--- src/rtl/rst_sequencer.sv ---
// Reset sequencer for the clocking subsystem: pulses the MMCM reset, waits for stable lock,
// then releases the tx, rx and sys domain resets in strict order, re-sequencing on lock loss.
module rst_sequencer #(
  parameter int MMCM_RST_CYCLES     = 16,
  parameter int LOCK_STABLE_CYCLES  = 1024,
  parameter int LOCK_TIMEOUT_CYCLES = 1048576,
  parameter int STAGE_GAP_CYCLES    = 64,
  parameter int CNT_W               = 8
) (
  input  logic             clkIn,
  input  logic             rstNIn,
  input  logic             mmcm0LockedIn,
  input  logic             mmcm1LockedIn,
  input  logic             swRstIn,
  output logic             mmcmRstOut,
  output logic             rstTxOut,
  output logic             rstRxOut,
  output logic             rstSysOut,
  output logic             readyOut,
  output logic [CNT_W-1:0] retryCntOut,
  output logic [CNT_W-1:0] lockLossCntOut
);

  localparam int TMR_MAX0 = (MMCM_RST_CYCLES > STAGE_GAP_CYCLES) ? MMCM_RST_CYCLES : STAGE_GAP_CYCLES;
  localparam int TMR_MAX  = (LOCK_TIMEOUT_CYCLES > TMR_MAX0) ? LOCK_TIMEOUT_CYCLES : TMR_MAX0;
  localparam int TMR_W    = $clog2(TMR_MAX + 1);
  localparam int STB_W    = $clog2(LOCK_STABLE_CYCLES + 1);

  localparam logic [TMR_W-1:0] TMR_ZERO     = {TMR_W{1'b0}};
  localparam logic [TMR_W-1:0] TMR_ONE      = TMR_W'(32'd1);
  localparam logic [TMR_W-1:0] TMR_RST_LOAD = TMR_W'(MMCM_RST_CYCLES - 1);
  localparam logic [TMR_W-1:0] TMR_TO_LOAD  = TMR_W'(LOCK_TIMEOUT_CYCLES - 1);
  localparam logic [TMR_W-1:0] TMR_GAP_LOAD = TMR_W'(STAGE_GAP_CYCLES - 1);
  localparam logic [STB_W-1:0] STB_ZERO     = {STB_W{1'b0}};
  localparam logic [STB_W-1:0] STB_ONE      = STB_W'(32'd1);
  localparam logic [STB_W-1:0] STB_LAST     = STB_W'(LOCK_STABLE_CYCLES - 1);
  localparam logic [CNT_W-1:0] CNT_ZERO     = {CNT_W{1'b0}};
  localparam logic [CNT_W-1:0] CNT_ONE      = CNT_W'(32'd1);
  localparam logic [CNT_W-1:0] CNT_MAX      = {CNT_W{1'b1}};

  typedef enum logic [2:0] {
    MMCM_RST  = 3'd0,
    WAIT_LOCK = 3'd1,
    REL_TX    = 3'd2,
    REL_RX    = 3'd3,
    REL_SYS   = 3'd4,
    RUN       = 3'd5
  } seqStateT;

  function automatic logic [TMR_W-1:0] reloadFor(input seqStateT s);
    case (s)
      MMCM_RST:               reloadFor = TMR_RST_LOAD;
      WAIT_LOCK:              reloadFor = TMR_TO_LOAD;
      REL_TX, REL_RX, REL_SYS: reloadFor = TMR_GAP_LOAD;
      default:                reloadFor = TMR_ZERO;
    endcase
  endfunction

  function automatic logic [CNT_W-1:0] satInc(input logic [CNT_W-1:0] v);
    satInc = (v == CNT_MAX) ? v : (v + CNT_ONE);
  endfunction

  logic             lock0Meta, lock0Sync, lock1Meta, lock1Sync;
  logic             lockOk;
  seqStateT         state, stateNext;
  logic [TMR_W-1:0] tmr, tmrNext;
  logic [STB_W-1:0] stableCnt, stableCntNext;
  logic [CNT_W-1:0] retryCnt, lossCnt;
  logic             retryInc, lossInc, abortReq;

  assign lockOk         = lock0Sync & lock1Sync;
  assign abortReq       = !lockOk || swRstIn;
  assign retryCntOut    = retryCnt;
  assign lockLossCntOut = lossCnt;

  // Two-flop synchronisers for the asynchronous MMCM lock inputs.
  always_ff @(posedge clkIn or negedge rstNIn) begin
    if (!rstNIn) begin
      lock0Meta <= 1'b0;
      lock0Sync <= 1'b0;
      lock1Meta <= 1'b0;
      lock1Sync <= 1'b0;
    end else begin
      lock0Meta <= mmcm0LockedIn;
      lock0Sync <= lock0Meta;
      lock1Meta <= mmcm1LockedIn;
      lock1Sync <= lock1Meta;
    end
  end

  // Next-state, shared timer and stable-lock counter decode.
  always_comb begin
    stateNext     = state;
    retryInc      = 1'b0;
    lossInc       = 1'b0;
    tmrNext       = tmr;
    stableCntNext = STB_ZERO;
    case (state)
      MMCM_RST: begin
        if (tmr == TMR_ZERO) stateNext = WAIT_LOCK;
        else                 stateNext = MMCM_RST;
      end
      WAIT_LOCK: begin
        // Stable lock takes priority over a timeout expiring on the same cycle.
        if (swRstIn) begin
          stateNext = MMCM_RST;
        end else if (lockOk && (stableCnt == STB_LAST)) begin
          stateNext = REL_TX;
        end else if (tmr == TMR_ZERO) begin
          stateNext = MMCM_RST;
          retryInc  = 1'b1;
        end else begin
          stateNext = WAIT_LOCK;
        end
      end
      REL_TX: begin
        if (abortReq)              stateNext = MMCM_RST;
        else if (tmr == TMR_ZERO)  stateNext = REL_RX;
        else                       stateNext = REL_TX;
      end
      REL_RX: begin
        if (abortReq)              stateNext = MMCM_RST;
        else if (tmr == TMR_ZERO)  stateNext = REL_SYS;
        else                       stateNext = REL_RX;
      end
      REL_SYS: begin
        if (abortReq)              stateNext = MMCM_RST;
        else if (tmr == TMR_ZERO)  stateNext = RUN;
        else                       stateNext = REL_SYS;
      end
      RUN: begin
        if (abortReq) begin
          stateNext = MMCM_RST;
          lossInc   = !lockOk;
        end else begin
          stateNext = RUN;
        end
      end
      default: stateNext = MMCM_RST;
    endcase

    if (stateNext != state)      tmrNext = reloadFor(stateNext);
    else if (tmr != TMR_ZERO)    tmrNext = tmr - TMR_ONE;
    else                         tmrNext = tmr;

    if ((state == WAIT_LOCK) && (stateNext == WAIT_LOCK) && lockOk) stableCntNext = stableCnt + STB_ONE;
    else                                                          stableCntNext = STB_ZERO;
  end

  // State, timers, counters and outputs registered from the next-state decode.
  always_ff @(posedge clkIn or negedge rstNIn) begin
    if (!rstNIn) begin
      state      <= MMCM_RST;
      tmr        <= TMR_RST_LOAD;
      stableCnt  <= STB_ZERO;
      retryCnt   <= CNT_ZERO;
      lossCnt    <= CNT_ZERO;
      mmcmRstOut <= 1'b1;
      rstTxOut   <= 1'b1;
      rstRxOut   <= 1'b1;
      rstSysOut  <= 1'b1;
      readyOut   <= 1'b0;
    end else begin
      state      <= stateNext;
      tmr        <= tmrNext;
      stableCnt  <= stableCntNext;
      retryCnt   <= retryInc ? satInc(retryCnt) : retryCnt;
      lossCnt    <= lossInc ? satInc(lossCnt) : lossCnt;
      mmcmRstOut <= (stateNext == MMCM_RST);
      rstTxOut   <= (stateNext == MMCM_RST) || (stateNext == WAIT_LOCK);
      rstRxOut   <= !(stateNext inside {REL_RX, REL_SYS, RUN});
      rstSysOut  <= !(stateNext inside {REL_SYS, RUN});
      readyOut   <= (stateNext == RUN);
    end
  end

endmodule

--- config.mk ---
export PLATFORM = ihp-sg13g2
export DESIGN_NAME = rst_sequencer
export DESIGN_NICKNAME = d
export VERILOG_FILES = /design/src/rtl/rst_sequencer.sv
export SDC_FILE = /design/constraint.sdc
export NUM_CORES = 1
export LEC_CHECK = 0
export BUFFER_PORTS_ARGS = -buffer_cell sg13g2_buf_2
export CAP_MARGIN = 40
export CORE_UTILIZATION = 41
export CTS_CLUSTER_DIAMETER = 40
export DETAILED_ROUTE_END_ITERATION = 10
export GPL_TIMING_DRIVEN = 0
export PLACE_DENSITY = 0.58
export SETUP_SLACK_MARGIN = 0.02
export SYNTH_ARGS = -nofsm -noshare
export SYNTH_HDL_FRONTEND = slang
export SYNTH_SLANG_ARGS = --single-unit
--- constraint.sdc ---
create_clock -name clkIn -period 2 [get_ports clkIn]
set_input_delay 0 -clock clkIn [delete_from_list [all_inputs] [get_ports clkIn]]
set_output_delay 0 -clock clkIn [all_outputs]
set_load 0.005 [all_outputs]
**Word-level counts from Yosys, hierarchy flattened**

Cells that the tools add are included.

- Register bits after elaboration: 60
- Input bits: 5
- Output and inout bits: 21

- Add/sub/neg operators: 4
- Equality and inequality tests: 14
- Multiplexer cells: 22
- Bitwise operators: 3
- Reduce and logical (&&, ||, !) cells: 18

Operator list:

| kind | number |
|---|---|
| case mux 20 bit (3 select lines) | 1 |
| 2-to-1 mux 21 bit | 2 |
| logical NOT 21 bit | 1 |
| nonzero test 21 bit | 1 |
| subtractor 21 x 1 -> 21 bit (second input constant) | 1 |
| case mux 3 bit (6 select lines) | 1 |
| adder 8 x 1 -> 8 bit (second input constant) | 2 |
| == test 8 bit (second input constant) | 2 |
| == test 3 x 2 -> 1 bit (second input constant) | 4 |
| == test 3 bit (second input constant) | 4 |
| 2-to-1 mux 3 bit | 4 |
| adder 11 x 1 -> 11 bit (second input constant) | 1 |
| == test 11 x 10 -> 1 bit (second input constant) | 1 |
| 2-to-1 mux 11 bit | 1 |
| 2-to-1 mux 1 bit | 10 |
| == test 3 x 1 -> 1 bit (second input constant) | 2 |
| logical NOT 3 bit | 2 |
| 2-to-1 mux 2 bit | 3 |
| AND reduction 2 bit | 2 |
| nonzero test 2 bit | 2 |
| logical AND 1 bit | 3 |
| logical NOT 1 bit | 3 |
| inequality test 3 bit | 1 |
| nonzero test 3 bit | 1 |
| other kinds (4) | 6 |

**Longest topological paths before layout**

Gate-level depths: netlist of run 1.

- Depth after elaboration: 9
- Mapped depth: 8

**Least setup slack after synthesis of run 1**

OpenSTA, ideal clock, no wires.

- Path type: reg2reg
- Start point: reg tmr[1]
- End point: reg retryCnt[3] (netlist: retryCntOut[3])
- Library setup time: 0.123 ns
- Arrival: 1.306 ns
- Required time: 1.877 ns
- Setup slack: 0.571 ns
- Cell stages (with the launch flop): 8
- Period minus slack after synthesis: 1.429 ns
- Path through: dfrbpq_1 -> and4_2 -> nand4_1 -> or2_1 -> buf_4 -> nor4_2 -> nand4_1 -> xnor2_1

- Word-level cells in the longest chain between the ends: 6

RTL lines:

| item | RTL line | text |
|---|---|---|
| start: declaration | 66 | `logic [TMR_W-1:0] tmr, tmrNext;` |
| start signal: assignment | 165 | `tmr <= tmrNext;` |
| logical NOT 21 bit | 109 | `end else if (tmr == TMR_ZERO) begin` |
| 2-to-1 mux 1 bit | 109 |  |
| 2-to-1 mux 1 bit | 107 | `end else if (lockOk && (stableCnt == STB_LAST)) begin` |
| 2-to-1 mux 1 bit | 105 | `if (swRstIn) begin` |
| 2-to-1 mux 1 bit | 98 | `case (state)` |
| AND reduction 2 bit (no source line) | n/a |  |
| end signal: assignment | 167 | `retryCnt <= retryInc ? satInc(retryCnt) : retryCnt;` |
| end: declaration | 68 | `logic [CNT_W-1:0] retryCnt, lossCnt;` |

No other way between the ends.
A chain may end at the register's enable or synchronous reset.

**Final worst setup path of run 1**

- Start point: reg state[0]
- End point: reg tmr[10]

- Word-level cells in the longest chain between the ends: 6
- Elaborated cells between the ends (all ways): 17
- Classes of those cells: eq/ne (10); mux (3); reduce/logical (4)

RTL lines:

| item | RTL line | text |
|---|---|---|
| start: declaration | 65 | `seqStateT state, stateNext;` |
| start signal: assignment | 164 | `state <= stateNext;` |
| == test 3 bit (tied with other cells) | 98 |  |
| case mux 3 bit (6 select lines) | 98 |  |
| == test 3 x 2 -> 1 bit / == test 3 bit (equally long branches) | 51 | `case (s)` |
| OR reduction 3 bit | 51 |  |
| case mux 20 bit (3 select lines) | 51 |  |
| 2-to-1 mux 21 bit | 142 | `if (stateNext != state) tmrNext = reloadFor(stateNext);` |

Several ways; a longest one is shown, not always the timed one.

==> results by group, run 1 <==
Outcome
  – Outcome: complete, but fails checks
  – Failing checks: fanout limit

Floorplan
  – Initial Util: between 40% and 50%
  – Row count: 29
  – Die area: 0.0220 mm2
  – Core ar.: 0.0124 mm2
  – Number of top-level pins: 26
  – TAP cells: 0
  – Die outline height: 148 um
  – X dimension of the die: 148 um

Cells and area
  – Area growth from synthesis to final layout: 16.5%
  – Nets: 367
  – Antenna Cells: 0
  – Share of layout cells above drive strength 1: between 10% and 20%
  – # fillers: 717
  – Area of all placed cells without fillers: between 0.006 and 0.007 mm2

Synthesis
  – Share of the yosys chip area belonging to registers: 55.8%
  – Synthesized area divided by synthesized cell count: 18.0 um2
  – Synth warnings: 1
  – Leading cell type by number of instances after synthesis: sg13g2_dfrbpq_1
  – Cell area after synthesis: 0.00527 mm2
  – Post-synth cell types: 31
  – Library cell with the largest summed area after synthesis: sg13g2_dfrbpq_1
  – Post-synth top area share: 55.8%
  – Dominant cells by area after synthesis: sg13g2_dfrbpq_1 (56%), sg13g2_xnor2_1 (6.9%), sg13g2_o21ai_1 (4.5%)
  – Register bit total from synthesis: 60
  – Syn nets: approximately 300
  – Number of standard cells after synthesis: 293
  – Leading cell types by count after synthesis: sg13g2_dfrbpq_1 (60), sg13g2_nor2_1 (32), sg13g2_nand2_1 (27), sg13g2_o21ai_1 (26), sg13g2_xnor2_1 (25)
  – Primary FF master, synth: sg13g2_dfrbpq_1

Timing
  – Normalized max-slew margin: 88.1%
  – Final hold slack: roughly 0.032 ns
  – Min Clock Period, post-route: 1.81 ns
  – Hold violation total from the final report: 0
  – Post-Route Skew: about 0.0031 ns
  – Final setup TNS: 0 ns
  – Max Slew Vio Count: 0
  – Number of max-fanout violations in the final report: 1
  – RSZ-0062 raised after global routing: no
  – Part of the cycle the worst path needs: 90.3%
  – Highest achievable clock rate: 0.553 GHz
  – Tightest Pin Transition: 0.299 ns
  – Endpoints failing setup: 0

Routing
  – Initial detailed-routing violation count: 174
  – Vias: 2247
  – Routed Antenna Nets: 0
  – Final routed wire length divided by cell count: 23.6 um
  – Routed wire length: 8580 um
  – Via count normalized by instance count: a little over 6
  – DRC violation count after routing: 0
  – TritonRoute pass-1 iters: 4

Pwr
  – Peak supply drop: 5170 uV
  – Design internal power: 2.61 mW
  – P_leak: 420 nW
  – Net Sw Frac: between 10% and 20%
  – Power density over cell area: 523 mW/mm2
  – Sw Pwr: 0.595 mW
  – Part of the power in registers: 61.0%
  – Share of power burned in combinational logic: 9.6%
  – Fraction of power consumed by the clock network: 29.4%

Clock tree
  – Reg clk slew, reported paths: 0.03 ns
  – Htree depth: 4
  – TritonCTS clock tree: built
  – Number of buffers added by the clock tree synthesis step: 17
  – Buffer type at the clock tree root: sg13g2_buf_4
  – Number of sinks driven by the clock tree: 60
  – Latest clock arrival within the worst-skew pair: 0.33 ns
  – Clock buffer depth: 2

Setup path
  – Data arrival time of the worst path: roughly 2 ns
  – Critical path type: flop to flop
  – Delay of the slowest cell on the worst path: 0.24 ns
  – Sequence of cells on the critical path: buf_2 > buf_1 > inv_1 > buf_1 > nor4_2 > and4_1 > a21oi_1 > nand2_2 > buf_2 > buf_1 > o21ai_1
  – Slowest CP cell: sg13g2_and4_1
  – Startpoint Class: flop
  – Cell with the most instances on the worst path: sg13g2_buf_1
  – Kind of end point of the critical path: flop
  – Data required time of the worst path: about 2.2 ns
  – Maximum fanout along the worst path: 8
  – Crit path buffers/inverters: 6
  – Family of cells with the greatest summed delay on the critical path: buffers and inverters

Placement
  – Routability congestion estimate from global placement: 0.491
  – Count of buffers inserted at the top-level ports: 25
  – Area of placed instances: about 0.0056 mm2
  – Post-detail-place hpwl: 6430 um

GRT
  – Antenna violations before repair: 0
  – Global-route wire length before repair: 14500 um
  – Pin count of the biggest net entering global routing: 17
  – Total grt overflow: 0
  – Aggregate global-route resource usage: around 5.8%
  – Via count of the first global-routing pass: 2428

Min path
  – Hold WC Path Type: primary input to flop

Flow run
  – Max-cap check violation count: 0
stage by stage:
| stage | power (mW) | instances | setup slack, ns | util [%] |
|---|---|---|---|---|
| floorplan | 2.19 | 293 | 0.571 | - |
| global placement | 2.25 | 318 | 0.271 | 44.4 |
| detailed placement | 2.27 | 337 | 0.0898 | 45.5 |
| CTS | 3.24 | 361 | 0.0819 | 49.3 |
| global route | 3.35 | 364 | 0.0370 | 49.6 |
| finish | 3.21 | 364 | 0.193 | 49.6 |
placed cells by master, fill, tap and decap left out, types with 2 or more instances in the layout:
master,instances
sg13g2_dfrbpq_1,60
sg13g2_nor2_1,32
sg13g2_buf_2,28
sg13g2_nand2_1,26
sg13g2_o21ai_1,26
sg13g2_xnor2_1,25
sg13g2_buf_1,23
sg13g2_buf_8,16
sg13g2_nand3_1,15
sg13g2_nor3_1,14
sg13g2_xor2_1,14
sg13g2_inv_1,13
sg13g2_a21oi_1,12
sg13g2_nand4_1,8
sg13g2_nor2b_1,7
sg13g2_or2_1,5
sg13g2_a21o_1,5
sg13g2_and4_1,4
sg13g2_and2_1,4
sg13g2_and3_1,3
sg13g2_buf_4,3
sg13g2_dlygate4sd3_1,3
sg13g2_nor4_2,2
sg13g2_nand3b_1,2
sg13g2_nand2b_1,2
sg13g2_nor4_1,2
sg13g2_nor3_2,2
sg13g2_a221oi_1,2
sequential cells by signal (all words and copies together) (netlist names):
register,flops
tmr,21
rstTxOut,1
rstSysOut,1
lock0Sync,1
retryCntOut,8
lockLossCntOut,8
lock1Sync,1
rstRxOut,1
lock0Meta,1
readyOut,1
state,3
lock1Meta,1
stableCnt,11
mmcmRstOut,1
routing by layer:
metal	vias up	routed length (um)	global-route usage (%)	share of wire [%]
Metal5	-	0	0	0
Metal4	0	158	0	1.8
Metal3	35	3930	9.63	46
Metal2	1017	4500	14.1	52
Metal1	1195	-	-	-
kinds of logic (layout without fill, tap and decap cells):
family | after synthesis | after routing | synth area share (%)
AOI/OAI and AO/OA | 46 | 46 | 8.51
and+or+nand+nor | 132 | 132 | 22.6
buffers and inverters | 15 | 86 | 2.00
xor gates and xnor gates | 39 | 39 | 10.7
DFF | 60 | 60 | 55.8
muxes | 1 | 1 | 0.344
area by class of cell:
cell class	instances	area [um2]	area share, %
multi-input combinational	218	2240	36.4
buffer	6	56.2	0.916
sequential	60	2940	47.9
clock buffer	17	392	6.38
timing repair buffer	50	443	7.21
clock inverter	4	21.8	0.355
inverter	9	49.0	0.798
path summary, 6_finish.rpt:
check / from / end / slack, ns / cells after the start
worst max-delay path: state[0] / tmr[10] / 0.19 / 11
worst min-delay path: swRstIn / mmcmRstOut / 0.03 / 4
worst max register to register: state[0] / tmr[10] / 0.19 / 11
worst min register to register: lock0Meta / lock0Sync / 0.19 / 0
max in group asynchronous: rstNIn / lock0Meta / 1.28 / 4
min in group asynchronous: rstNIn / tmr[14] / 0.34 / 3
tightest hold or removal path, stage by stage:
cell and delay (ns):
sg13g2_buf_2 0.10, sg13g2_nor2_1 0.08, sg13g2_o21ai_1 0.07, sg13g2_nand2_1 0.06
timing repair:
item / in CTS / in global routing
endpoints found under the hold margin: 3 / 0
hold buffers: 3 / 0
setup buffers: 0 / 3
setup endpoints to repair: 0 / 9
resized for setup: 0 / 2
power groups by stage:
stage	Combinational, mW	Sequential, mW	Clock (mW)
floorplan	0.235	1.95	0
global placement	0.283	1.97	0
detailed placement	0.300	1.97	0
CTS	0.307	1.96	0.972
global route	0.351	1.97	1.03
finish	0.307	1.96	0.944
Note: power is estimated with default switching activity, not from simulation.
==> run 2, diff against run 1 <==
--- a/config.mk
+++ b/config.mk
@@ -10,7 +10,7 @@
 export CORE_UTILIZATION = 41
 export CTS_CLUSTER_DIAMETER = 40
 export DETAILED_ROUTE_END_ITERATION = 10
-export GPL_TIMING_DRIVEN = 0
+export GPL_TIMING_DRIVEN = 1
 export PLACE_DENSITY = 0.58
 export SETUP_SLACK_MARGIN = 0.02
 export SYNTH_ARGS = -nofsm -noshare
==> run 2 against run 1 <==
Largest cell class unchanged. The flow still finishes with violations (fanout limit). Die area unchanged. Highest routed layer unchanged. Final cell count decreased by 2.2%. Via count decreased by 4.1%.
==> results by group, run 2 (synthesis gave the netlist of run 1 again) <==
Timing
  – Final setup TNS: 0 ns
  – Part of the cycle the worst path needs: 79.4%
  – Hold violation total from the final report: 0
  – Post-Route Skew: 0.00681 ns
  – Number of max-fanout violations in the final report: 1
  – Max Slew Vio Count: 0
  – Normalized max-slew margin: 87.2%
  – RSZ-0062 raised after global routing: no
  – Highest achievable clock rate: 0.630 GHz
  – Min Clock Period, post-route: 1.59 ns
  – Final hold slack: about 0.043 ns
  – Endpoints failing setup: 0
  – Tightest Pin Transition: ~0.32 ns

Routing
  – Final routed wire length divided by cell count: roughly 23 um
  – Initial detailed-routing violation count: 175
  – Routed Antenna Nets: 0
  – Via count normalized by instance count: 6.05
  – DRC violation count after routing: 0
  – Vias: 2155
  – TritonRoute pass-1 iters: 4
  – Routed wire length: 8210 um

Setup path
  – Startpoint Class: flop
  – Critical path type: flop to flop
  – Kind of end point of the critical path: flop
  – Delay of the slowest cell on the worst path: 0.26 ns
  – Data arrival time of the worst path: 1.79 ns
  – Maximum fanout along the worst path: 8
  – Slowest CP cell: sg13g2_nand4_1
  – Sequence of cells on the critical path: and4_2 > nand4_1 > or2_1 > buf_1 > a221oi_1 > a21o_1 > o21ai_1
  – Data required time of the worst path: around 2.2 ns

Clock tree
  – Reg clk slew, reported paths: 0.03 ns
  – Clock buffer depth: 2
  – Cts hold-fix bufs: 3
  – Buffer type at the clock tree root: sg13g2_buf_4
  – Htree depth: 4
  – Latest clock arrival within the worst-skew pair: 0.33 ns
  – TritonCTS clock tree: built
  – Number of buffers added by the clock tree synthesis step: 17
  – Post-CTS Setup Inserts: 0
  – Number of sinks driven by the clock tree: 60
  – Post-CTS sizing: 0

Placement
  – Post-detail-place hpwl: between 6000 and 7000 um
  – Count of buffers inserted at the top-level ports: 25
  – Routability congestion estimate from global placement: about 0.49

Floorplan
  – Die area: 0.0220 mm2
  – Die outline height: approximately 150 um
  – X dimension of the die: 148 um
  – Row count: 29
  – TAP cells: 0
  – Number of top-level pins: 26
  – Core ar.: 0.0124 mm2
  – Initial Util: between 40% and 50%

GRT
  – Aggregate global-route resource usage: 5.65%
  – Antenna violations before repair: 0
  – Pin count of the biggest net entering global routing: 17
  – Via count of the first global-routing pass: ~2300
  – Total grt overflow: 0
  – Global-route wire length before repair: 13900 um

Cells and area
  – Area growth from synthesis to final layout: 14.8%
  – Nets: 359
  – Most common cell after layout, fill and taps aside: sg13g2_dfrbpq_1
  – Share of layout cells above drive strength 1: a little over an eighth
  – Reg with most FFs: tmr
  – Antenna Cells: 0
  – Most frequent cells in the layout: sg13g2_dfrbpq_1 (60), sg13g2_nor2_1 (32), sg13g2_nand2_1 (27)
  – Utilization after layout: 48.9%
  – Largest registers: tmr x21, stableCnt x11
  – # fillers: 724
  – Max FFs per register: 21

Flow run
  – Max-cap check violation count: 0

Pwr
  – Peak supply drop: 7380 uV
  – Overall power after layout: 3.20 mW
  – P_leak: around 420 nW
  – Power density over cell area: 529 mW/mm2

Min path
  – Hold WC Path Type: primary input to flop

Outcome
  – Outcome: complete, but fails checks
  – Failing checks: fanout limit
==> run 2: cell count changes in the layout (fill, tap and decap cells not counted) <==
cell,previous run,this run
sg13g2_buf_4,3,1
sg13g2_nand2_1,26,27
sg13g2_nor4_1,2,3
sg13g2_buf_2,28,26
sg13g2_nand2_2,1,0
sg13g2_nor4_2,2,1
sg13g2_buf_1,23,19
==> run 2: layout make-up <==
type / instances / area [um2] / area share, %
clock buffers: 17 / 392 / 6.48
flip-flops and latches: 60 / 2940 / 48.6
clock inverters: 4 / 21.8 / 0.360
repair buffers: 48 / 423 / 6.99
inverters: 9 / 49.0 / 0.810
multi-input cells: 218 / 2220 / 36.8
==> run 2: power by group <==
group          total, mW  switching (mW)  internal [mW]
clock              0.938           0.331          0.607
sequential          1.96          0.0984           1.86
combinational      0.304           0.156          0.148
==> run 2: critical path, delay by kind of cell, from the launching register on <==
kind / cells / cell delay, ns
AOI/OAI and AO/OA: 3 / 0.42
buffers and inverters: 1 / 0.15
and+or+nand+nor: 3 / 0.69
DFF: 1 / 0.22
==> run 2: path summary, 6_finish.rpt <==
path	start	to	slack (ns)	cells past startpoint
setup / recovery	tmr[2]	tmr[5]	0.41	7
hold / removal	swRstIn	rstRxOut	0.04	3
setup reg to reg	tmr[2]	tmr[5]	0.41	7
hold reg to reg	lock1Meta	lock1Sync	0.19	0
max in group asynchronous	rstNIn	tmr[3]	1.15	5
min in group asynchronous	rstNIn	retryCntOut[1]	0.26	2
==> run 2: metrics by stage <==
step	worst slack (ns)	cell area [um2]	instances
after floorplan	0.571	5270	293
after global routing	0.276	6050	356
after detailed placement	0.405	5580	332
after CTS	0.402	6050	356
final	0.412	6050	356
after global placement	0.457	5580	332
==> run 2: layer usage <==
metal   GRT usage [%]  vias to the layer above  routed length, um
Metal1              -                     1176                  -
Metal2           14.0                      961               4350
Metal3           9.07                       18               3730
Metal4         0.0630                        0                120
Metal5              0                        -                  0
==> run 3, diff against run 2 <==
==> constraint.sdc (replaced) <==
create_clock -name clkIn -period 1.6 [get_ports clkIn]
set_input_delay 0 -clock clkIn [delete_from_list [all_inputs] [get_ports clkIn]]
set_output_delay 0 -clock clkIn [all_outputs]
set_load 0.005 [all_outputs]
==> run 3 against run 2 <==
Core utilization rose by 0.70 points. Largest cell class unchanged. Sequential share of layout area fell by 0.69 points. Clock skew fell by 0.0027 ns. Critical path type unchanged. Global-route usage barely moved. Design area rose by 1.4%. The flow still finishes with violations (fanout limit). Worst hold slack got worse by 0.0051 ns. First-iteration DRC count fell by 36%. Via count rose by 2.6%. Clock power rose by 25%. Combinational power rose by 27%. Final cell count rose by 2.8%.
==> results by group, run 3 (synthesis gave the netlist of run 1 again) <==
Outcome
  – Outcome: complete, but fails checks
  – Failing checks: fanout limit

Clock tree
  – Buffer type at the clock tree root: sg13g2_buf_4
  – Latest clock arrival within the worst-skew pair: ~0.33 ns
  – Htree depth: 4
  – Number of sinks driven by the clock tree: 60
  – Clock buffer depth: 2
  – TritonCTS clock tree: built
  – Reg clk slew, reported paths: 0.03 ns
  – Number of buffers added by the clock tree synthesis step: 17

Cells and area
  – Most frequent cells in the layout: sg13g2_dfrbpq_1 (60), sg13g2_nor2_1 (32), sg13g2_buf_1 (28)
  – Max FFs per register: 21
  – Utilization after layout: 49.6%
  – Largest registers: tmr x21, stableCnt x11
  – Final standard cell count with taps included and fillers excluded: 366
  – Area growth from synthesis to final layout: 16.5%
  – # fillers: 724
  – Area taken by flip-flops and latches: 0.00294 mm2
  – Multi-input combinational cell area: 0.00222 mm2
  – Reg with most FFs: tmr
  – Most common cell after layout, fill and taps aside: sg13g2_dfrbpq_1
  – Antenna Cells: 0
  – Share of layout cells above drive strength 1: 13.7%
  – Nets: roughly 370
  – Area of all placed cells without fillers: 0.00613 mm2

Floorplan
  – X dimension of the die: 148 um
  – Die area: between 0.02 and 0.025 mm2
  – Die outline height: 148 um
  – Initial Util: around 43%
  – Number of top-level pins: 26
  – Core ar.: 0.0124 mm2
  – TAP cells: 0
  – Row count: 29

Timing
  – Part of the cycle the worst path needs: between 90 and 100%
  – Number of max-fanout violations in the final report: 1
  – Min Clock Period, post-route: 1.49 ns
  – Hold violation total from the final report: 0
  – Post-Route Skew: just over 0.004 ns
  – Endpoints failing setup: 0
  – Normalized max-slew margin: around 89%
  – Tightest Pin Transition: 0.281 ns
  – Worst Setup Slack, final: 0.105 ns
  – Highest achievable clock rate: 0.669 GHz
  – RSZ-0062 raised after global routing: yes
  – Final hold slack: roughly 0.038 ns
  – Max Slew Vio Count: 0

Routing
  – Via count normalized by instance count: 6.04
  – Vias: 2212
  – Routed wire length: 8380 um
  – TritonRoute pass-1 iters: 4
  – DRC violation count after routing: 0
  – Final routed wire length divided by cell count: 22.9 um
  – Routed Antenna Nets: 0
  – Initial detailed-routing violation count: ~110

Placement
  – Area of placed instances: approximately 0.0056 mm2
  – Post-detail-place hpwl: 6340 um
  – Instance count after placement with tap cells included: 340
  – Count of buffers inserted at the top-level ports: 25
  – Pre-CTS worst setup slack: about 0.11 ns
  – Routability congestion estimate from global placement: 0.491

Setup path
  – Data required time of the worst path: 1.80 ns
  – Cell with the most instances on the worst path: sg13g2_and4_1
  – Family of cells with the greatest summed delay on the critical path: simple AND/OR/NAND/NOR gates
  – Startpoint Class: flop
  – Maximum fanout along the worst path: 8
  – FF-to-FF path depth: 7
  – Slowest CP cell: sg13g2_and4_1
  – Kind of end point of the critical path: flop
  – Critical path type: flop to flop
  – Sequence of cells on the critical path: and4_1 > and3_1 > and4_1 > a21oi_1 > nand2_1 > buf_1 > o21ai_1
  – Delay of the slowest cell on the worst path: 0.25 ns
  – Instance count on the critical path: 7
  – Crit path buffers/inverters: 1
  – Data arrival time of the worst path: 1.69 ns

GRT
  – Antenna violations before repair: 0
  – Global-route wire length before repair: 14200 um
  – Pin count of the biggest net entering global routing: 17
  – Aggregate global-route resource usage: 5.68%
  – Via count of the first global-routing pass: 2397
  – Total grt overflow: 0

Pwr
  – P_leak: 417 nW
  – Peak supply drop: 4860 uV
  – Power density over cell area: 653 mW/mm2

Flow run
  – Max-cap check violation count: 0

Min path
  – Hold WC Path Type: primary input to flop
  – Hold Path Stages: 4
## run 3: changes by cell type in the layout (fill, tap and decap cells not counted)
cell	before	now
sg13g2_buf_4	1	3
sg13g2_buf_1	19	28
sg13g2_buf_2	26	25
sg13g2_or2_1	5	4
sg13g2_or2_2	0	1
## run 3: final timing paths
path / start / endpoint / slack (ns)
min in group asynchronous: rstNIn / stableCnt[1] / 0.26
max: stableCnt[0] / tmr[14] / 0.11
max reg2reg: stableCnt[0] / tmr[14] / 0.11
max in group asynchronous: rstNIn / rstRxOut / 0.81
min: swRstIn / mmcmRstOut / 0.04
min reg2reg: lock0Meta / lock0Sync / 0.19
## run 3: repair_timing
item,in CTS,in global routing
endpoints found under the hold margin,5,0
resized for setup,0,1
hold buffers,3,0
setup endpoints to repair,0,12
setup buffers,0,2
## run 3: stage by stage
stage / TNS, ns / power, mW
final: 0 / 4.01
after global routing: -0.00697 / 4.17
after CTS: 0 / 4.04
after detailed placement: 0 / 2.85
after global placement: 0 / 2.83
after floorplan: 0 / 2.73
## run 3: per-layer routing
layer | share of wire (%) | wire length [um] | global-route usage, %
Metal4 | 1.0 | 85 | 0
Metal3 | 46 | 3850 | 9.45
Metal2 | 53 | 4440 | 13.7
Metal5 | 0 | 0 | 0
## run 3: power breakdown
part           switching (mW)  total, mW  internal, mW
Combinational           0.201      0.387         0.186
Clock                   0.415       1.17         0.758
Sequential              0.123       2.44          2.32
## run 3: area by class of cell
class	count	area share (%)
flip-flops and latches	60	47.9
repair buffers	58	8.28
clock buffers	17	6.39
multi-input cells	218	36.3
clock inverters	4	0.355
inverters	9	0.799
## run 3: worst reg2reg max path, stage delays in order (launching register included)
cell and delay (ns):
sg13g2_dfrbpq_1 0.23, sg13g2_and4_1 0.23, sg13g2_and3_1 0.20, sg13g2_and4_1 0.25, sg13g2_a21oi_1 0.09, sg13g2_nand2_1 0.07, sg13g2_buf_1 0.19, sg13g2_o21ai_1 0.11
